`src/rtl/gauss_frame_ctrl_pkg.sv`:
```
// Shared types and constants for the Gaussian frame sequencer: FSM states,
// 3x3 window indices and the per-index neighbour offsets.
package gauss_ctrl_pkg;

  typedef enum logic [2:0] {
    ST_IDLE,
    ST_FETCH,
    ST_FILT,
    ST_WRITE,
    ST_DONE
  } state_e;

  localparam logic [3:0] K_TL = 4'd0;
  localparam logic [3:0] K_T  = 4'd1;
  localparam logic [3:0] K_TR = 4'd2;
  localparam logic [3:0] K_L  = 4'd3;
  localparam logic [3:0] K_C  = 4'd4;
  localparam logic [3:0] K_R  = 4'd5;
  localparam logic [3:0] K_BL = 4'd6;
  localparam logic [3:0] K_B  = 4'd7;
  localparam logic [3:0] K_BR = 4'd8;

  localparam int DEF_FILT_LAT = 40;

  function automatic logic signed [1:0] k_dx(input logic [3:0] k);
    case (k)
      K_TL, K_L, K_BL: k_dx = -2'sd1;
      K_TR, K_R, K_BR: k_dx = 2'sd1;
      default:         k_dx = 2'sd0;
    endcase
  endfunction

  function automatic logic signed [1:0] k_dy(input logic [3:0] k);
    case (k)
      K_TL, K_T, K_TR: k_dy = -2'sd1;
      K_BL, K_B, K_BR: k_dy = 2'sd1;
      default:         k_dy = 2'sd0;
    endcase
  endfunction

endpackage

```
`src/rtl/gauss_frame_ctrl_if.sv`:
```
// RAM and filter bus of the Gaussian frame sequencer; master is the sequencer,
// slave is the side holding the frame buffers and the filter.
interface gauss_frame_ctrl_if #(parameter int ADDR_W = 14);
  logic              rd_en_o;
  logic [ADDR_W-1:0] rd_addr_o;
  logic [7:0]        rd_data_i;
  logic [71:0]       win_o;
  logic              filt_en_o;
  logic [7:0]        filt_data_i;
  logic              wr_en_o;
  logic [ADDR_W-1:0] wr_addr_o;
  logic [7:0]        wr_data_o;

  modport master (
    output rd_en_o, rd_addr_o, win_o, filt_en_o, wr_en_o, wr_addr_o, wr_data_o,
    input  rd_data_i, filt_data_i
  );

  modport slave (
    input  rd_en_o, rd_addr_o, win_o, filt_en_o, wr_en_o, wr_addr_o, wr_data_o,
    output rd_data_i, filt_data_i
  );
endinterface

```
`src/rtl/gauss_frame_ctrl_addr_gen.sv`:
```
// Raster position tracker: clamped neighbour address for window index k.
// GAUSS_BORDER_COPY_EN enables skip_o on border pixels (else skip_o is 0).
module gauss_addr_gen
  import gauss_ctrl_pkg::*;
#(
  parameter int IMG_W  = 128,
  parameter int IMG_H  = 128,
  parameter int ADDR_W = 14
) (
  input  logic              clk,
  input  logic              rst,
  input  logic              step_i,
  input  logic [3:0]        k_i,
  output logic [ADDR_W-1:0] addr_o,
  output logic              skip_o,
  output logic              last_o
);
  localparam int XW = $clog2(IMG_W);
  localparam int YW = $clog2(IMG_H);

  logic [XW-1:0]     x_q;
  logic [YW-1:0]     y_q;
  logic [ADDR_W-1:0] row_q;
  logic              x_min, x_max, y_min, y_max;
  logic [ADDR_W-1:0] col, row;

  assign x_min  = (x_q == '0);
  assign x_max  = (x_q == XW'(IMG_W - 1));
  assign y_min  = (y_q == '0);
  assign y_max  = (y_q == YW'(IMG_H - 1));
  assign last_o = x_max && y_max;

`ifdef GAUSS_BORDER_COPY_EN
  assign skip_o = x_min || x_max || y_min || y_max;
`else
  assign skip_o = 1'b0;
`endif

  // Edge replicate: an offset that would leave the image is dropped.
  always_comb begin
    col = ADDR_W'(x_q);
    row = row_q;
    if (k_dx(k_i) < 0 && !x_min) col = col - 1'b1;
    if (k_dx(k_i) > 0 && !x_max) col = col + 1'b1;
    if (k_dy(k_i) < 0 && !y_min) row = row - ADDR_W'(IMG_W);
    if (k_dy(k_i) > 0 && !y_max) row = row + ADDR_W'(IMG_W);
    addr_o = row + col;
  end

  always_ff @(posedge clk or posedge rst) begin
    if (rst) begin
      x_q   <= '0;
      y_q   <= '0;
      row_q <= '0;
    end else if (step_i) begin
      if (x_max) begin
        x_q <= '0;
        if (y_max) begin
          y_q   <= '0;
          row_q <= '0;
        end else begin
          y_q   <= y_q + 1'b1;
          row_q <= row_q + ADDR_W'(IMG_W);
        end
      end else begin
        x_q <= x_q + 1'b1;
      end
    end
  end
endmodule

```
`src/rtl/gauss_frame_ctrl.sv`:
```
// Frame sequencer for the 3x3 Gaussian filter: fetch window, hold filter enable,
// write result, raster order. GAUSS_BORDER_COPY_EN copies border pixels unfiltered.
module gauss_frame_ctrl
  import gauss_ctrl_pkg::*;
#(
  parameter int IMG_W    = 128,
  parameter int IMG_H    = 128,
  parameter int ADDR_W   = 14,
  parameter int FILT_LAT = DEF_FILT_LAT
) (
  input  logic               clk,
  input  logic               rst,
  input  logic               start_i,
  output logic               busy_o,
  output logic               done_o,
  gauss_frame_ctrl_if.master bus
);
  localparam int CNT_W = $clog2(FILT_LAT + 10);

  state_e            state_q;
  logic [CNT_W-1:0]  cnt_q;
  logic [8:0][7:0]   win_q;
  logic              busy_q, done_q, rd_en_q, filt_en_q, wr_en_q, last_q;
  logic [ADDR_W-1:0] rd_addr_q, wr_addr_q;
  logic [7:0]        wr_data_q;
  logic [ADDR_W-1:0] addr;
  logic              skip, last, step_d, fetch_end, filt_end;
  logic [3:0]        k_d;

  gauss_addr_gen #(.IMG_W(IMG_W), .IMG_H(IMG_H), .ADDR_W(ADDR_W)) u_addr (
    .clk(clk), .rst(rst), .step_i(step_d), .k_i(k_d),
    .addr_o(addr), .skip_o(skip), .last_o(last)
  );

  assign fetch_end = skip ? (cnt_q == CNT_W'(1)) : (cnt_q == CNT_W'(9));
  assign filt_end  = (cnt_q == CNT_W'(FILT_LAT - 1));
  assign step_d    = (state_q == ST_FETCH && skip && fetch_end) ||
                     (state_q == ST_FILT && filt_end);

  // Address is prepared one cycle ahead of the strobe that carries it.
  always_comb begin
    k_d = K_TL;
    case (state_q)
      ST_IDLE, ST_WRITE: k_d = skip ? K_C : K_TL;
      ST_FETCH:          k_d = skip ? K_C : 4'(cnt_q) + 4'd1;
      ST_FILT:           k_d = K_C;
      default:           k_d = K_TL;
    endcase
  end

  always_ff @(posedge clk or posedge rst) begin
    if (rst) begin
      state_q   <= ST_IDLE;
      cnt_q     <= '0;
      win_q     <= '0;
      busy_q    <= 1'b0;
      done_q    <= 1'b0;
      rd_en_q   <= 1'b0;
      rd_addr_q <= '0;
      filt_en_q <= 1'b0;
      wr_en_q   <= 1'b0;
      wr_addr_q <= '0;
      wr_data_q <= '0;
      last_q    <= 1'b0;
    end else begin
      case (state_q)
        ST_IDLE: if (start_i) begin
          state_q   <= ST_FETCH;
          cnt_q     <= '0;
          busy_q    <= 1'b1;
          rd_en_q   <= 1'b1;
          rd_addr_q <= addr;
        end
        ST_FETCH: begin
          cnt_q <= cnt_q + 1'b1;
          if (skip) begin
            rd_en_q <= 1'b0;
            if (fetch_end) begin
              state_q   <= ST_WRITE;
              wr_en_q   <= 1'b1;
              wr_addr_q <= addr;
              wr_data_q <= rd_data_sel();
              last_q    <= last;
            end
          end else begin
            if (cnt_q != '0) win_q[4'(cnt_q) - 4'd1] <= bus.rd_data_i;
            if (cnt_q < CNT_W'(8)) rd_addr_q <= addr;
            if (cnt_q == CNT_W'(8)) rd_en_q <= 1'b0;
            if (fetch_end) begin
              state_q   <= ST_FILT;
              cnt_q     <= '0;
              filt_en_q <= 1'b1;
            end
          end
        end
        ST_FILT: begin
          cnt_q <= cnt_q + 1'b1;
          if (filt_end) begin
            state_q   <= ST_WRITE;
            filt_en_q <= 1'b0;
            wr_en_q   <= 1'b1;
            wr_addr_q <= addr;
            wr_data_q <= bus.filt_data_i;
            last_q    <= last;
          end
        end
        ST_WRITE: begin
          wr_en_q <= 1'b0;
          cnt_q   <= '0;
          if (last_q) begin
            state_q <= ST_DONE;
            done_q  <= 1'b1;
          end else begin
            state_q   <= ST_FETCH;
            rd_en_q   <= 1'b1;
            rd_addr_q <= addr;
          end
        end
        default: begin
          state_q <= ST_IDLE;
          done_q  <= 1'b0;
          busy_q  <= 1'b0;
        end
      endcase
    end
  end

  function automatic logic [7:0] rd_data_sel();
    return bus.rd_data_i;
  endfunction

  assign busy_o        = busy_q;
  assign done_o        = done_q;
  assign bus.rd_en_o   = rd_en_q;
  assign bus.rd_addr_o = rd_addr_q;
  assign bus.win_o     = win_q;
  assign bus.filt_en_o = filt_en_q;
  assign bus.wr_en_o   = wr_en_q;
  assign bus.wr_addr_o = wr_addr_q;
  assign bus.wr_data_o = wr_data_q;
endmodule

```
`src/flat_wrapper.sv`:
```
// flat-port wrapper written by rule: the top's interface ports become plain ports
module gauss_frame_ctrl_flat import gauss_ctrl_pkg::*;
#(
  parameter int IMG_W    = 128,
  parameter int IMG_H    = 128,
  parameter int ADDR_W   = 14,
  parameter int FILT_LAT = DEF_FILT_LAT
)
  (clk, rst, start_i, busy_o, done_o, bus_rd_en_o, bus_rd_addr_o, bus_win_o, bus_filt_en_o, bus_wr_en_o, bus_wr_addr_o, bus_wr_data_o, bus_rd_data_i, bus_filt_data_i);
  gauss_frame_ctrl_if #(.ADDR_W(ADDR_W)) bus_i ();
  input  logic clk;
  input  logic rst;
  input  logic start_i;
  output logic busy_o;
  output logic done_o;
  output wire logic [$bits(bus_i.rd_en_o)-1:0] bus_rd_en_o;
  output wire logic [$bits(bus_i.rd_addr_o)-1:0] bus_rd_addr_o;
  output wire logic [$bits(bus_i.win_o)-1:0] bus_win_o;
  output wire logic [$bits(bus_i.filt_en_o)-1:0] bus_filt_en_o;
  output wire logic [$bits(bus_i.wr_en_o)-1:0] bus_wr_en_o;
  output wire logic [$bits(bus_i.wr_addr_o)-1:0] bus_wr_addr_o;
  output wire logic [$bits(bus_i.wr_data_o)-1:0] bus_wr_data_o;
  input wire logic [$bits(bus_i.rd_data_i)-1:0] bus_rd_data_i;
  input wire logic [$bits(bus_i.filt_data_i)-1:0] bus_filt_data_i;
  assign bus_rd_en_o = bus_i.rd_en_o;
  assign bus_rd_addr_o = bus_i.rd_addr_o;
  assign bus_win_o = bus_i.win_o;
  assign bus_filt_en_o = bus_i.filt_en_o;
  assign bus_wr_en_o = bus_i.wr_en_o;
  assign bus_wr_addr_o = bus_i.wr_addr_o;
  assign bus_wr_data_o = bus_i.wr_data_o;
  assign bus_i.rd_data_i = bus_rd_data_i;
  assign bus_i.filt_data_i = bus_filt_data_i;
  gauss_frame_ctrl #(.IMG_W(IMG_W), .IMG_H(IMG_H), .ADDR_W(ADDR_W), .FILT_LAT(FILT_LAT)) u_core (.clk(clk), .rst(rst), .start_i(start_i), .busy_o(busy_o), .done_o(done_o), .bus(bus_i));
endmodule
```
`config.mk`:
```
export PLATFORM = ihp-sg13g2
export DESIGN_NAME = gauss_frame_ctrl_flat
export DESIGN_NICKNAME = d
export VERILOG_FILES = /design/src/rtl/gauss_frame_ctrl_pkg.sv /design/src/rtl/gauss_frame_ctrl_if.sv /design/src/rtl/gauss_frame_ctrl_addr_gen.sv /design/src/rtl/gauss_frame_ctrl.sv /design/src/flat_wrapper.sv
export SDC_FILE = /design/constraint.sdc
export NUM_CORES = 1
export LEC_CHECK = 0
export ABC_CLOCK_PERIOD_IN_PS = 4300
export BUFFER_PORTS_ARGS = -buffer_cell sg13g2_buf_4
export CAP_MARGIN = 10
export CELL_PAD_IN_SITES_DETAIL_PLACEMENT = 0
export CELL_PAD_IN_SITES_GLOBAL_PLACEMENT = 1
export CORE_ASPECT_RATIO = 0.6
export CORE_MARGIN = 20
export CORE_UTILIZATION = 49
export DETAILED_ROUTE_END_ITERATION = 10
export GPL_ROUTABILITY_DRIVEN = 0
export PLACE_DENSITY = 0.83
export SYNTH_ARGS = -nofsm -noshare
export SYNTH_HDL_FRONTEND = slang
export SYNTH_SLANG_ARGS = --single-unit
```
`constraint.sdc`:
```
create_clock -name clk -period 4.3 [get_ports clk]
set_clock_uncertainty 0.1 [all_clocks]
set_input_delay 0.215 -clock clk [delete_from_list [all_inputs] [get_ports clk]]
set_output_delay 0.215 -clock clk [all_outputs]
set_load 0.005 [all_outputs]
```
======== Word level (Yosys, flattened, before mapping) ========
Index checks and enable logic that the tools add are counted.
storage, ports and cells
  register bits ........................... 151
  latch bits .............................. 0
  RAM bits ................................ 0
  ROM bits ................................ 0
  input port bits ......................... 19
  output and inout port bits .............. 113
  word-level logic and storage cells ...... 139
  memories ................................ 0
operators by class
  $add $sub $neg .......................... 11
  multiply operators ...................... 0
  divide/modulo/power cells ............... 0
  $lt $le $gt $ge ......................... 7
  equal/unequal tests ..................... 22
  shift operators ......................... 0
  mux-type cells .......................... 37
  bitwise logic cells ..................... 2
  reductions and logical operators ........ 37
operators by type and width
  kind                   count
  $mux 14                8
  $bwmux 72              1
  $pmux 14 s3            1
  $demux 8 s4            1
  $add 14x8->14 const B  2
  $pmux 6 s4             1
  $reduce_or 3->1        6
  $add 14x1->14 const B  1
  $add 14x14->14         1
  $add 7x1->7 const B    2
  $eq 7x7->1 const B     2
  $logic_not 7->1        2
  $mux 7                 2
  $reduce_and 2->1       7
  $sub 14x8->14 const B  1
  $eq 4x3->1 const B     3
  $eq 6x4->1 const B     2
  $mux 3                 4
  $mux 6                 2
  $pmux 3 s4             1
  $eq 4x2->1 const B     2
  $mux 8                 1
  $ne 2x2->1 const B     4
  $pmux 1 s2             4
  30 further kinds       55

======== Logic depth before layout (Yosys ltp) ========
Gate-level depths: netlist (run 1).
  word-level depth ........................ 13
  gate-level depth with buffers ........... 10

======== By module ========
From an unflattened synthesis (run 1), not the netlist that was laid out.
second synthesis, totals
  cells, all modules ...................... 573
  area, all modules ....................... 12,366.8 um^2
modules (own cells, without submodules)
  module            times used  cells each  area an instance (um^2)  seq. area each (um^2)
  gauss_frame_ctrl  1           379         9,503.8                  6,025.6
  gauss_addr_gen    1           194         2,863.0                  1,028.8

======== Least setup slack after synthesis (run 1) ========
No wires, ideal clock.
  path type ............................... flip-flop to flip-flop
  start point ............................. register u_core.cnt_q[0]
  end point ............................... register u_core.u_addr.y_q[4]
  library setup time ...................... 0.123 ns
  arrival ................................. 1.256 ns
  required time ........................... 4.077 ns
  path slack .............................. 2.821 ns
  stages on the path, launching flop included .. 9
  cells stage by stage .................... dfrbpq_1 buf_16 nand3_1 nor4_2 and3_1 buf_8 nand4_1 nor2_2 xor2_1
on the way
  cells in the longest elaborated chain, start to end .. 3
RTL lines
  item                               RTL line                         source
  start: declaration                 gauss_frame_ctrl.sv:21           logic [CNT_W-1:0] cnt_q;
  start signal: assignment           gauss_frame_ctrl.sv:75           cnt_q <= cnt_q + 1'b1;
  start signal: assignment           gauss_frame_ctrl.sv:97           cnt_q <= cnt_q + 1'b1;
  $eq 6x6->1                         gauss_frame_ctrl.sv:36           assign filt_end = (cnt_q == CNT_W'(FILT_LAT - 1));
  $logic_and 1x1->1                  gauss_frame_ctrl.sv:38           (state_q == ST_FILT && filt_end);
  $reduce_and 2->1 (no source line)  n/a
  end signal: assignment             gauss_frame_ctrl_addr_gen.sv:62  y_q <= y_q + 1'b1;
  end: declaration                   gauss_frame_ctrl_addr_gen.sv:22  logic [YW-1:0] y_q;
Every way passes these cells.
A chain may end at the register's enable or synchronous reset.

======== Final worst setup path (run 1) ========
  start point ............................. register u_core.state_q[2]
  end point ............................... register u_core.rd_addr_q[10] (netlist: u_core.bus.rd_addr_o[10])
on the way
  cells in the longest elaborated chain, start to end .. 13
RTL lines
  item                                                   RTL line                                                                 source
  start: declaration                                     gauss_frame_ctrl.sv:20                                                   state_e state_q;
  start signal: assignment                               gauss_frame_ctrl.sv:53                                                   state_q <= ST_IDLE;
  start signal: assignment                               gauss_frame_ctrl.sv:68                                                   state_q <= ST_FETCH;
  start signal: assignment                               gauss_frame_ctrl.sv:79                                                   state_q <= ST_WRITE;
  $eq 3x1->1 / $eq 3x2->1 (equally long branches)        n/a
  $pmux 4 s2                                             gauss_frame_ctrl.sv:43                                                   case (state_q)
  $eq 4x3->1, or another cell as far along               gauss_frame_ctrl_pkg.sv:26, gauss_frame_ctrl_pkg.sv:34
  $reduce_or 3->1 (on tied branches)                     gauss_frame_ctrl_pkg.sv:34, gauss_frame_ctrl_pkg.sv:26
  $pmux 2 s2 (on tied branches)                          gauss_frame_ctrl_pkg.sv:34, gauss_frame_ctrl_pkg.sv:26
  $lt 2x1->1 (on tied branches)                          gauss_frame_ctrl_addr_gen.sv:45, gauss_frame_ctrl_addr_gen.sv:43
  $logic_and 1x1->1 (on tied branches)                   gauss_frame_ctrl_addr_gen.sv:45, gauss_frame_ctrl_addr_gen.sv:43
  $mux 14 (on tied branches)                             gauss_frame_ctrl_addr_gen.sv:45, gauss_frame_ctrl_addr_gen.sv:43
  $add 14x8->14 / $add 14x1->14 (equally long branches)  gauss_frame_ctrl_addr_gen.sv:46, gauss_frame_ctrl_addr_gen.sv:44
  $mux 14 (on tied branches)                             gauss_frame_ctrl_addr_gen.sv:46, gauss_frame_ctrl_addr_gen.sv:44
  $add 14x14->14                                         gauss_frame_ctrl_addr_gen.sv:47                                          addr_o = row + col;
  $mux 14 (on tied branches)                             gauss_frame_ctrl.sv:110, gauss_frame_ctrl.sv:67, gauss_frame_ctrl.sv:87
  $pmux 14 s3                                            gauss_frame_ctrl.sv:66                                                   case (state_q)
  end signal: assignment                                 gauss_frame_ctrl.sv:72                                                   rd_addr_q <= addr;
  end signal: assignment                                 gauss_frame_ctrl.sv:87                                                   if (cnt_q < CNT_W'(8)) rd_addr_q <= addr;
  end signal: assignment                                 gauss_frame_ctrl.sv:116                                                  rd_addr_q <= addr;
  end: declaration                                       gauss_frame_ctrl.sv:24                                                   logic [ADDR_W-1:0] rd_addr_q, wr_addr_q;
Several ways; a longest one is shown, not always the timed one. The select of a mux whose other input is x is not followed.

==> results.md, run 1 <==
Setup path:
- Across all register-to-register paths, the minimum setup slack is 2390 ps.
- In this run the critical register-to-register path is captured at u_core.bus.rd_addr_o[10].
- STA classifies the critical path endpoint as a register.
- The top fanout value on the critical path is 6.
- The number of cells on the worst reg-to-reg path is 8.
- The worst setup path is launched from a register.
- The path type of the worst setup path is reg -> reg.
- In this run the critical register-to-register path is launched from u_core.state_q[2].
- The required time at the endpoint of the critical path is 4430 ps.
- The arrival time of the worst setup path is 2050 ps.

Cells and area:
- The finished layout holds 824 standard cells, fillers aside.
- The number of diodes is 0.
- The utilization after layout is 0.666.
- Relative to the synthesized area, the layout overhead comes to 29.4%.
- For this run, the post-layout net count is 829.
- Of the cells placed in the final design, the portion with a size suffix greater than 1 is 0.231.

Die:
- The vertical die dimension is 163 um.
- Pin placement for this block handled 132 I/O pins.
- In this run the standard cell core region covers 0.0239 mm2.
- Across the placement rows, the number of tap cells is 0.
- The width of the chip is 244 um.
- The initial utilization of the core area, before any placement, comes to 0.514.
- The die area is 0.0398 mm2.
- The count of standard-cell rows is 31.

Synthesis:
- The post-synthesis net count is 629.
- The cell with the most instances after synthesis is sg13g2_dfrbpq_1.
- The xor and xnor fraction of the mapped netlist area is 0.0307.
- The post-synthesis instance area is 0.0123 mm2.
- The synthesized design contains 144 register bits.
- The share of Yosys cell area claimed by the top area cell type is 0.574.
- The most used flip-flop cell after synthesis is sg13g2_dfrbpq_1.
- In the post-synthesis netlist, the biggest area contributors are sg13g2_dfrbpq_1 (57%), sg13g2_mux2_1 (12%), sg13g2_o21ai_1 (3.0%), sg13g2_nand2_1 (2.5%), sg13g2_xnor2_1 (2.2%).
- The commonest cells after synthesis are sg13g2_dfrbpq_1 (144), sg13g2_mux2_1 (83), sg13g2_nand2_1 (42).
- The dominant cell type by area after synthesis is sg13g2_dfrbpq_1.
- Synthesis instantiated 35 different standard cells from the library.
- After synthesis, the largest family of logic cells by area is simple AND/OR/NAND/NOR gates.
- The post-synthesis average cell area is 20.2 um2.
- The cell count after synthesis is 610.
- The post-synthesis compound-gate area fraction came to 0.0683.
- Of the total synthesized cell area, the portion taken by AND, OR, NAND and NOR gates is 0.149.
- Of the synthesized area, sequential elements account for 0.574.
- The number of warnings issued by yosys is 1.
- Of the post-synthesis cell area, the part taken by muxes is 0.123.

Global route:
- The maximum number of pins on one net before global-route repair is 17.
- The first global-routing pass estimated 40.4 mm of wire.
- The global routing usage summed across all routing layers is 0.0887.
- The via count of the first global-routing pass was 5583.
- Global routing finished with a remaining overflow of 0.
- The initial antenna violation count is 0.

Clock network:
- In this run the post-CTS setup repair buffer count came out at 0.
- TritonCTS built the clock tree.
- In this run, post-CTS repair resized a total of 0 instances.
- The clock-pin transition on the worst setup and hold timing paths is 30 ps.
- In this run, CTS created clock tree buffers numbering 49.
- The tree is rooted in a sg13g2_buf_8.
- In this run the number of H-tree levels came out at 5.
- Counting every sink on the clock net gives 144.
- The worst-skew pair later-pin latency is 360 ps.
- The worst-case clock buffer depth is 3.

Timing:
- Headroom to the max-slew limit came out at 0.682.
- The actual slew at the worst max-slew pin is 797 ps.
- The total negative slack is 0 ps.
- Setup repair after global routing left no endpoint under its margin.
- Setup violations remaining at the end of the flow were counted as 0.
- The time the worst path needs with I/O delays and setup is 1910 ps.
- The timing-limited maximum frequency is 0.522 GHz.
- The max-fanout violation count came to 1.
- In the finished design, the share of the clock period the worst path needs comes to 0.445.
- The number of max-slew violations in the final report is 0.
- Across all setup checks in the final design, the least slack found is 2390 ps.
- The number of hold violations in the final report came to 0.
- Hold timing on the final database bottoms out at a slack of 53.1 ps.

Drt:
- The average wire per cell in the routed design is 32.0 um.
- The iteration count of the initial detailed-routing pass is 4.
- The detailed router put a total of 13.3 mm of wire on Metal2.
- The Metal4 wirelength from detailed routing is 559 um.
- The total DRC errors in the routed layout is 0.
- After detailed routing, the number of vias per cell comes to 6.26.
- The final layout contains routed wiring with a total length of 26.4 mm.
- The count of antenna-violating nets left after detailed routing is 0.
- The highest layer touched by signal routing is Metal4.
- The via count of the routed design is 5159.
- The first routing iteration left 327 violations.
- Wire segments on Metal3 add up to 12.6 mm in the final route.

Pwr:
- The proportion of total power due to net switching is 0.213.
- The net switching power is 1.04 mW.
- The internal portion of the total power is 3.85 mW.
- Dividing total power by cell area gives a power density of 307 mW/mm2.
- The peak ir drop on the vdd network is 6.95 mV.
- Of the total power, combinational logic draws 0.191.
- The relative contribution of the clock network to total power is 0.326.
- The portion of total power attributed to sequential cells is 0.482.
- For this design the static power due to leakage is 641 nW.

Placement:
- The instance count after placement with tap cells included is 743.
- Port buffering added 131 buffers.
- The HPWL after detailed placement is 20.2 mm.
- The minimum setup slack after placement is 2400 ps.

Hold path:
- The path with the worst hold slack has its endpoint at u_core.busy_o.
- The worst hold path begins at start_i.
- The cell depth of the worst min-delay path is 4.
- The worst hold path belongs to the class in -> reg.

Run status:
- The final reports fail on fanout limit.
- The run finished, with violations left.

Job:
- The max-capacitance violation count is 0.
## final cells by class
| class | instances | area, um2 |
|---|---|---|
| inverter | 23 | 125 |
| clock buffer | 49 | 1500 |
| multi-input combinational | 387 | 4560 |
| timing repair buffer | 205 | 2580 |
| fill | 1075 | 7990 |
| sequential | 144 | 7050 |
| clock inverter | 16 | 87.1 |
## worst max-delay path, stage by stage (launching register included)
cell,delay [ps]
sg13g2_dfrbpq_1,230
sg13g2_buf_1,170
sg13g2_buf_1,160
sg13g2_nor2b_1,120
sg13g2_a221oi_1,270
sg13g2_and2_1,220
sg13g2_a22oi_1,90
sg13g2_a221oi_1,300
sg13g2_o21ai_1,130
## routing by layer
layer,track usage,vias up
Metal5,0,-
Metal4,0.00166,0
Metal3,0.149,84
Metal2,0.210,2431
Metal1,-,2644
## power groups by stage
| stage | clock network, mW | logic, mW | registers (mW) |
|---|---|---|---|
| finish | 1.60 | 0.935 | 2.36 |
| global placement | 0 | 0.900 | 2.36 |
| global route | 1.67 | 1.01 | 2.38 |
| floorplan | 0 | 0.480 | 2.34 |
| detailed placement | 0 | 0.924 | 2.37 |
| CTS | 1.61 | 0.938 | 2.36 |
## metrics by stage
| stage | cell area, um2 | total power [mW] |
|---|---|---|
| 6_report | 15900 | 4.89 |
| 5_1_grt | 15900 | 5.06 |
| 4_1_cts | 15900 | 4.90 |
| 3_5_place_dp | 14100 | 3.29 |
| 3_3_place_gp | 14100 | 3.26 |
| 2_1_floorplan | 12300 | 2.82 |
## what timing repair did
action / 4_1_cts / 5_1_grt
hold buffers: 16 / 0
setup endpoints to repair: 0 / 0
hold endpoints to repair: 25 / 0
## layout by cell type (no fill, tap or decap)
cell and count:
sg13g2_and2_1 7, sg13g2_nor2_2 3, sg13g2_and3_1 5, sg13g2_and4_1 7, sg13g2_a21o_1 7, sg13g2_dfrbpq_1 144
sg13g2_nor4_2 3, sg13g2_xnor2_1 19, sg13g2_dlygate4sd3_1 16, sg13g2_mux2_1 83, sg13g2_or4_1 9, sg13g2_a221oi_1 9
sg13g2_nand2b_1 7, sg13g2_nor2b_2 2, sg13g2_nand4_1 6, sg13g2_nor2_1 36, sg13g2_a22oi_1 7, sg13g2_o21ai_1 40
sg13g2_inv_1 39, sg13g2_nand2_1 42, sg13g2_or2_1 6, sg13g2_xor2_1 7, sg13g2_buf_8 33, sg13g2_nor3_2 1
sg13g2_nor4_1 7, sg13g2_nand3b_1 2, sg13g2_nor2b_1 8, sg13g2_buf_16 16, sg13g2_buf_1 58, sg13g2_nand2_2 1
sg13g2_buf_4 131, sg13g2_nor3_1 24, sg13g2_a21oi_1 20, sg13g2_or3_1 3, sg13g2_nand3_1 16
## sequential cells by signal, indices dropped and copies added, names as in the netlist, 6 cells and up
| signal | cells |
|---|---|
| u_core.bus.wr_data_o | 8 |
| u_core.bus.rd_addr_o | 14 |
| u_core.bus.win_o | 72 |
| u_core.bus.wr_addr_o | 14 |
| u_core.u_addr.row_q | 7 |
| u_core.cnt_q | 6 |
| u_core.u_addr.x_q | 7 |
| u_core.u_addr.y_q | 7 |
## worst max-delay path by stage
stage,slack (ps),cells after the start,endpoint,start
2_1_floorplan,1320,1,u_core.bus.filt_en_o,rst
3_3_place_gp,2420,4,u_core.bus.win_o[49],u_core.cnt_q[2]
3_5_place_dp,2400,8,u_core.bus.rd_addr_o[10],u_core.state_q[0]
4_1_cts,2400,8,u_core.bus.rd_addr_o[10],u_core.state_q[0]
5_1_grt,2220,8,u_core.bus.rd_addr_o[10],u_core.state_q[0]
6_report,2390,8,u_core.bus.rd_addr_o[10],u_core.state_q[2]
## logic make-up after synthesis
logic type	count (synthesis)
muxes	83
buffers and inverters	79
AOI/OAI and AO/OA	83
and+or+nand+nor	195
xor gates and xnor gates	26
DFF	144
No activity file was read; power rests on OpenSTA's default activity.
==> inputs of run 2 (changes only) <==
--- a/config.mk
+++ b/config.mk
@@ -5,17 +5,17 @@
 export SDC_FILE = /design/constraint.sdc
 export NUM_CORES = 1
 export LEC_CHECK = 0
-export ABC_CLOCK_PERIOD_IN_PS = 4300
+export ABC_CLOCK_PERIOD_IN_PS = 2000
 export BUFFER_PORTS_ARGS = -buffer_cell sg13g2_buf_4
 export CAP_MARGIN = 10
 export CELL_PAD_IN_SITES_DETAIL_PLACEMENT = 0
 export CELL_PAD_IN_SITES_GLOBAL_PLACEMENT = 1
 export CORE_ASPECT_RATIO = 0.6
 export CORE_MARGIN = 20
-export CORE_UTILIZATION = 49
+export CORE_UTILIZATION = 46
 export DETAILED_ROUTE_END_ITERATION = 10
 export GPL_ROUTABILITY_DRIVEN = 0
-export PLACE_DENSITY = 0.83
+export PLACE_DENSITY = 0.78
 export SYNTH_ARGS = -nofsm -noshare
 export SYNTH_HDL_FRONTEND = slang
 export SYNTH_SLANG_ARGS = --single-unit
==> constraint.sdc (replaced) <==
create_clock -name clk -period 2 [get_ports clk]
set_clock_uncertainty 0.1 [all_clocks]
set_input_delay 0.1 -clock clk [delete_from_list [all_inputs] [get_ports clk]]
set_output_delay 0.1 -clock clk [all_outputs]
set_load 0.005 [all_outputs]
==> run 2 against run 1 <==
- the flow still finishes with violations (fanout limit)
- critical endpoint is now u_core.bus.wr_addr_o[13]
- worst setup slack worse by 2100 ps
- via count grew 1.8%
- wire length up 0.47%
- largest cell class unchanged
- final cell count up 2.4%
- first-iteration DRC count shrank 23%
==> results.md, run 2 (synthesis gave the netlist of run 1 again) <==
Pwr:
- The reported leakage power is 732 nW (+14%).
- The peak ir drop on the vdd network is 12.8 mV (+84%).
- The power density normalized to cell area is 655 mW/mm2 (+110%).

Drt:
- The routed wire length on Metal3 is 11.8 mm (-5.9%).
- The iteration count of the initial detailed-routing pass is 4 (unchanged).
- The via count of the routed design is 5251 (+1.8%).
- The count of antenna-violating nets left after detailed routing is 0 (unchanged).
- The average wire per cell in the routed design was 31.4 um (-1.9%).
- The total DRC errors in the routed layout came to 0 (unchanged).
- The Metal2 layer wirelength in the final routing is 14.3 mm (+7.7%).
- The total wirelength of the detailed-routed design is 26.5 mm (+0.47%).
- The via-per-instance ratio is 6.22 (-0.63%).
- The initial DRC count came to 252 (-23%).
- The Metal4 wirelength from detailed routing came to 404 um (-28%).

Placement:
- The HPWL after detailed placement was 20.3 mm (+0.46%).
- The cell area reported after detailed placement came to 0.0142 mm2 (+1.0%).
- The count of buffers from port buffering was 131 (unchanged).

Clock network:
- The clock root buffer is sg13g2_buf_8.
- The number of sinks on the clock net is 144 (unchanged).
- The quantity of gates resized following cts is 0 (unchanged).
- TritonCTS built the clock tree.
- The worst-case clock buffer depth came to 3 (unchanged).
- The worst-skew pair later-pin latency is 360 ps (about the same).
- The maximum level of the CTS H-tree is 5 (unchanged).
- The clock-pin transition on the worst setup and hold timing paths is 30 ps (about the same).
- The number of buffers created by CTS is 49 (unchanged).

Job:
- The max-capacitance violation count was 0 (unchanged).

Timing:
- The number of failing setup endpoints in the final timing report is 0 (unchanged).
- The actual slew at the worst max-slew pin is 457 ps (-340 ps).
- The max-slew headroom at the worst pin was 0.818 (+0.136).
- The total negative slack is 0 ps (unchanged).
- Setup repair after global routing left no endpoint under its margin.
- The number of hold violations in the final report is 0 (unchanged).
- The portion of the clock cycle consumed by the worst path in the final layout came to 0.859 (+0.414).
- The time the worst path needs with I/O delays and setup is 1720 ps (-197 ps).
- The timing-limited maximum frequency is 0.582 GHz (+11%).
- The number of max-slew violations in the final report is 0 (unchanged).
- The max-fanout violation count is 1 (unchanged).

Hold path:
- In this run the worst hold path is classified as in -> async.

Cells and area:
- In the layout the commonest cells are sg13g2_dfrbpq_1 (144), sg13g2_buf_4 (131), sg13g2_mux2_1 (83).
- The library cell used most frequently in the layout, excluding fill and tap cells, is sg13g2_dfrbpq_1.
- The number of diodes is 0 (unchanged).
- The fraction of final layout cells with drive strength greater than 1 is 0.230 (-0.000725).
- The final net count is 849 (+2.4%).
- The total non-filler cell area in the finished layout is 0.0161 mm2 (+1.0%).
- The area growth from synthesis to layout is 30.8%.
- The flip-flop count of the largest register, all copies and words added is 72 (unchanged).

Setup path:
- The path type of the worst setup path is reg -> reg.
- The required time at the endpoint of the critical path is 2140 ps (-2290 ps).
- The worst setup path is captured at a register.
- STA classifies the critical path startpoint as a register.
- The top fanout value on the critical path came to 8 (+2).
- The arrival time of the worst setup path is 1860 ps (-190 ps).

Die:
- The standard cell core area came to 0.0255 mm2 (+6.6%).
- The vertical die dimension is 167 um (+2.4%).
- The top-level I/O count was 132 (unchanged).
- The width of the chip is 251 um (+2.7%).
- The count of standard-cell rows is 32 (+3.2%).
- The number of well taps is 0 (unchanged).
- The die area came to 0.0418 mm2 (+5.2%).
- The starting density of the core was 0.482 (-0.0320).

Global route:
- The maximum number of pins on one net before global-route repair was 17 (unchanged).
- The residual overflow from global routing was 0 (unchanged).
- The initial antenna violation count is 0 (unchanged).
- The first-pass GRT wire length is 41.2 mm (+2.0%).
- The global routing usage summed across all routing layers is 0.0846 (-0.00409).
- The via count of the first global-routing pass is 5655 (+1.3%).

Run status:
- The flow ran to the end, but the final reports show violations.
- The final reports fail on fanout limit.
run 2: changes by cell type in the layout (fill, tap and decap cells not counted):
cell / previous run / this run
sg13g2_buf_1: 58 / 74
sg13g2_buf_2: 0 / 3
sg13g2_dlygate4sd3_1: 16 / 17
sg13g2_inv_1: 39 / 38
sg13g2_inv_2: 0 / 1
run 2: final cells by class:
class	count	area [um2]
Clock buffer	49	1500
Clock inverter	16	87.1
Fill cell	1195	9410
Inverter	23	127
Multi-Input combinational cell	387	4560
Sequential cell	144	7050
Timing Repair Buffer	225	2740
run 2: critical path, stage by stage (launching register included):
cell and delay, ps:
sg13g2_dfrbpq_1 190, sg13g2_buf_1 140, sg13g2_nand2b_1 160, sg13g2_nor4_1 270
sg13g2_a221oi_1 180, sg13g2_buf_1 180, sg13g2_a22oi_1 110, sg13g2_xor2_1 190
sg13g2_o21ai_1 80
run 2: final timing paths:
kind,start,to,slack (ps),depth (start not counted)
max,u_core.cnt_q[0],u_core.bus.wr_addr_o[13],280,8
max in group asynchronous,rst,u_core.u_addr.y_q[5],1240,5
min reg2reg,u_core.bus.rd_addr_o[12],u_core.bus.rd_addr_o[12],190,2
min,rst,u_core.bus.win_o[45],70,3
max reg2reg,u_core.cnt_q[0],u_core.bus.wr_addr_o[13],280,8
min in group clk,u_core.bus.rd_addr_o[12],u_core.bus.rd_addr_o[12],190,2
run 2: what timing repair did:
item	4_1_cts	5_1_grt
hold endpoints to repair	20	0
hold buffers	17	0
setup buffers	0	0
run 2: where the power goes:
part           switching (mW)  internal [mW]
clock network            1.05           2.39
logic                   0.905           1.12
registers               0.278           4.78
run 2: layer usage:
| layer | track usage | part of all wire |
|---|---|---|
| Metal2 | 0.205 | 0.54 |
| Metal3 | 0.139 | 0.45 |
| Metal4 | 0 | 0.015 |
| Metal5 | 0 | 0 |
run 2: metrics by stage:
stage	util	hold slack (ps)	setup slack, ps	power, mW	std cells
floorplan	-	129	338	6.04	610
global placement	0.557	176	342	7.06	762
detailed placement	0.557	181	291	7.09	762
CTS	0.631	60.7	268	10.6	844
global route	0.631	77.8	46.1	10.9	844
finish	0.631	68.9	282	10.5	844
==> inputs of run 3 (changes only) <==
--- a/config.mk
+++ b/config.mk
@@ -6,16 +6,17 @@
 export NUM_CORES = 1
 export LEC_CHECK = 0
 export ABC_CLOCK_PERIOD_IN_PS = 2000
-export BUFFER_PORTS_ARGS = -buffer_cell sg13g2_buf_4
 export CAP_MARGIN = 10
 export CELL_PAD_IN_SITES_DETAIL_PLACEMENT = 0
 export CELL_PAD_IN_SITES_GLOBAL_PLACEMENT = 1
 export CORE_ASPECT_RATIO = 0.6
 export CORE_MARGIN = 20
-export CORE_UTILIZATION = 46
+export CORE_UTILIZATION = 50
 export DETAILED_ROUTE_END_ITERATION = 10
+export DONT_BUFFER_PORTS = 1
 export GPL_ROUTABILITY_DRIVEN = 0
-export PLACE_DENSITY = 0.78
+export MAX_ROUTING_LAYER = Metal4
+export PLACE_DENSITY = 0.77
 export SYNTH_ARGS = -nofsm -noshare
 export SYNTH_HDL_FRONTEND = slang
 export SYNTH_SLANG_ARGS = --single-unit
==> run 3 against run 2 <==
- the run still ends with fanout limit unresolved
- wire length is 0.86% lower
- power fell by 5.7%
- count of clock-buffer cells in the layout unchanged
- largest power group unchanged
- cell area shrank 12%
- register-to-register slack lost 120 ps
- combinational power down 36%
- maximum frequency down 6.4%
- first-iteration DRC count fell by 18%
- global-route usage grew 3.7 points
- sequential power up 2%
- final cell count fell by 16%
- worst hold slack better by 69 ps
==> results.md, run 3 (synthesis gave the netlist of run 1 again) <==
Drt:
- The Metal4 wirelength from detailed routing is 373 um (-7.7%).
- The average wire per cell in the routed design came to 37.1 um (+18%).
- The routed wire length on Metal3 was 12.8 mm (+8.4%).
- The total wirelength of the detailed-routed design is 26.3 mm (-0.86%).
- The Metal2 layer wirelength in the final routing is 13.1 mm (-8.3%).
- The via-per-instance ratio is 6.83 (+9.8%).
- The count of antenna-violating nets left after detailed routing is 0 (unchanged).
- The total DRC errors in the routed layout was 0 (unchanged).
- The via count of the routed design is 4844 (-7.8%).
- The iteration count of the initial detailed-routing pass is 4 (unchanged).
- The initial DRC count was 207 (-18%).

Hold path:
- The worst hold-check path type is in -> reg.

Global route:
- The residual overflow from global routing is 0 (unchanged).
- The via count of the first global-routing pass came to 5213 (-7.8%).
- The initial antenna violation count is 0 (unchanged).
- The maximum number of pins on one net before global-route repair came to 17 (unchanged).
- The first-pass GRT wire length is 39.3 mm (-4.8%).
- The global routing usage summed across all routing layers came to 0.122 (+0.0370).

Clock network:
- The clock-pin transition on the worst setup and hold timing paths is 30 ps (about the same).
- The maximum level of the CTS H-tree is 5 (unchanged).
- The number of buffers created by CTS is 49 (unchanged).
- The worst-case clock buffer depth came to 3 (unchanged).
- TritonCTS built the clock tree.
- The clock root buffer is sg13g2_buf_8.
- The worst-skew pair later-pin latency was 360 ps (about the same).
- The quantity of gates resized following cts was 0 (unchanged).
- The number of sinks on the clock net came to 144 (unchanged).

Timing:
- The timing-limited maximum frequency is 0.545 GHz (-6.4%).
- Setup repair after global routing left no endpoint under its margin.
- The max-slew headroom at the worst pin is 0.797 (-0.0212).
- The max-fanout violation count is 1 (unchanged).
- The number of failing setup endpoints in the final timing report is 0 (unchanged).
- The time the worst path needs with I/O delays and setup is 1830 ps (+117 ps).
- The number of hold violations in the final report was 0 (unchanged).
- The number of max-slew violations in the final report is 0 (unchanged).
- The actual slew at the worst max-slew pin is 510 ps (+53.1 ps).
- The total negative slack came to 0 ps (unchanged).
- The portion of the clock cycle consumed by the worst path in the final layout came to 0.917 (+0.0584).

Setup path:
- The slowest stage of the critical path belongs to the cell sg13g2_a221oi_1.
- The worst setup path is captured at a register.
- The setup path with the least slack is of type reg -> reg.
- Walking the worst path, the cells encountered are buf_1 > and2_1 > o21ai_1 > a221oi_1 > a221oi_1 > nor3_1 > o21ai_1.
- The required time at the endpoint of the critical path is 2130 ps (about the same).
- The cell class contributing the biggest share of worst-path delay is compound AO/OA/AOI/OAI gates.
- The maximum cell stage delay along the critical path is 450 ps (+180 ps).
- The top fanout value on the critical path came to 8 (unchanged).
- The number of buffer and inverter stages on the critical path came to 1 (-1).
- The worst setup path is launched from a register.
- The arrival time of the worst setup path is 1970 ps (+110 ps).

Cells and area:
- The post-route non-filler standard cell count was 709 (-16%).
- In the layout the commonest cells are sg13g2_dfrbpq_1 (144), sg13g2_mux2_1 (83), sg13g2_buf_1 (69).
- The layout filler cell count came to 1131 (-5.4%).
- The library cell used most frequently in the layout, excluding fill and tap cells, is sg13g2_dfrbpq_1.
- The number of diodes is 0 (unchanged).
- The final net count came to 714 (-16%).
- The area growth from synthesis to layout is 15.2%.
- The fraction of final layout cells with drive strength greater than 1 is 0.0889 (-0.141).
- The flip-flop count of the largest register, all copies and words added was 72 (unchanged).

Die:
- The starting density of the core was 0.519 (+0.0368).
- The standard cell core area came to 0.0237 mm2 (-7.1%).
- The number of well taps is 0 (unchanged).
- The width of the chip was 242 um (-3.4%).
- The count of standard-cell rows came to 31 (-3.1%).
- The vertical die dimension was 161 um (-3.1%).
- The die area is 0.0391 mm2 (-6.4%).
- The top-level I/O count was 132 (unchanged).

Placement:
- The HPWL after detailed placement was 18.7 mm (-7.9%).
- The instance count after placement with tap cells included is 618 (-19%).
- The count of buffers from port buffering is 0 (-100%).

Pwr:
- The peak ir drop on the vdd network was 11.9 mV (-6.6%).
- The reported leakage power is 705 nW (-3.6%).
- The power density normalized to cell area was 702 mW/mm2 (+7.1%).

Job:
- The max-capacitance violation count is 0 (unchanged).

Run status:
- The run finished, with violations left.
- The final reports fail on fanout limit.
[run 3: cell types whose count changed in the layout (fill, tap and decap cells not counted)]
cell	change
sg13g2_buf_4	-130
sg13g2_buf_2	-1
sg13g2_dlygate4sd3_1	+1
sg13g2_buf_1	-5
[run 3: path summary, 6_finish.rpt]
kind	from	to	slack [ps]	cells after the start
setup / recovery	u_core.cnt_q[1]	u_core.bus.rd_addr_o[5]	170	7
hold / removal	bus_filt_data_i[1]	u_core.bus.wr_data_o[1]	140	2
setup reg to reg	u_core.cnt_q[1]	u_core.bus.rd_addr_o[5]	170	7
hold reg to reg	u_core.u_addr.y_q[6]	u_core.u_addr.y_q[6]	200	1
max in group asynchronous	rst	u_core.bus.win_o[37]	790	5
min in group asynchronous	rst	u_core.bus.wr_addr_o[7]	270	2
[run 3: what timing repair did]
action                                 CTS  global route
setup buffers                            0             0
hold buffers                            18             0
endpoints found under the hold margin   88             0
[run 3: power by group]
group / total (mW) / internal [mW] / switching (mW)
Sequential: 5.17 / 4.79 / 0.386
Clock: 3.47 / 2.39 / 1.08
Combinational: 1.29 / 0.591 / 0.702
[run 3: layout make-up]
| class | instances | area [um2] | share of cell area |
|---|---|---|---|
| sequential | 144 | 7050 | 0.498 |
| multi-input combinational | 387 | 4560 | 0.322 |
| clock buffer | 49 | 1500 | 0.106 |
| timing repair buffer | 90 | 827 | 0.0584 |
| inverter | 23 | 127 | 0.00897 |
| clock inverter | 16 | 87.1 | 0.00615 |
[run 3: metal layers]
metal | part of all wire | up-vias | global-route usage
Metal2 | 0.50 | 2359 | 0.205
Metal3 | 0.49 | 75 | 0.151
Metal4 | 0.014 | 0 | 0
Metal1 | - | 2410 | -
Metal5 | 0 | - | -
[run 3: metrics by stage]
stage          area [um2]  utilization  hold slack [ps]  setup WS [ps]  total power, mW
2_1_floorplan       12300            -              129            338             6.04
3_3_place_gp        12200        0.516              130            235             6.39
3_5_place_dp        12200        0.516              134            205             6.43
4_1_cts             14100        0.595              116            189             9.94
5_1_grt             14200        0.598              102           27.3             10.3
6_report            14200        0.598              138            166             9.93
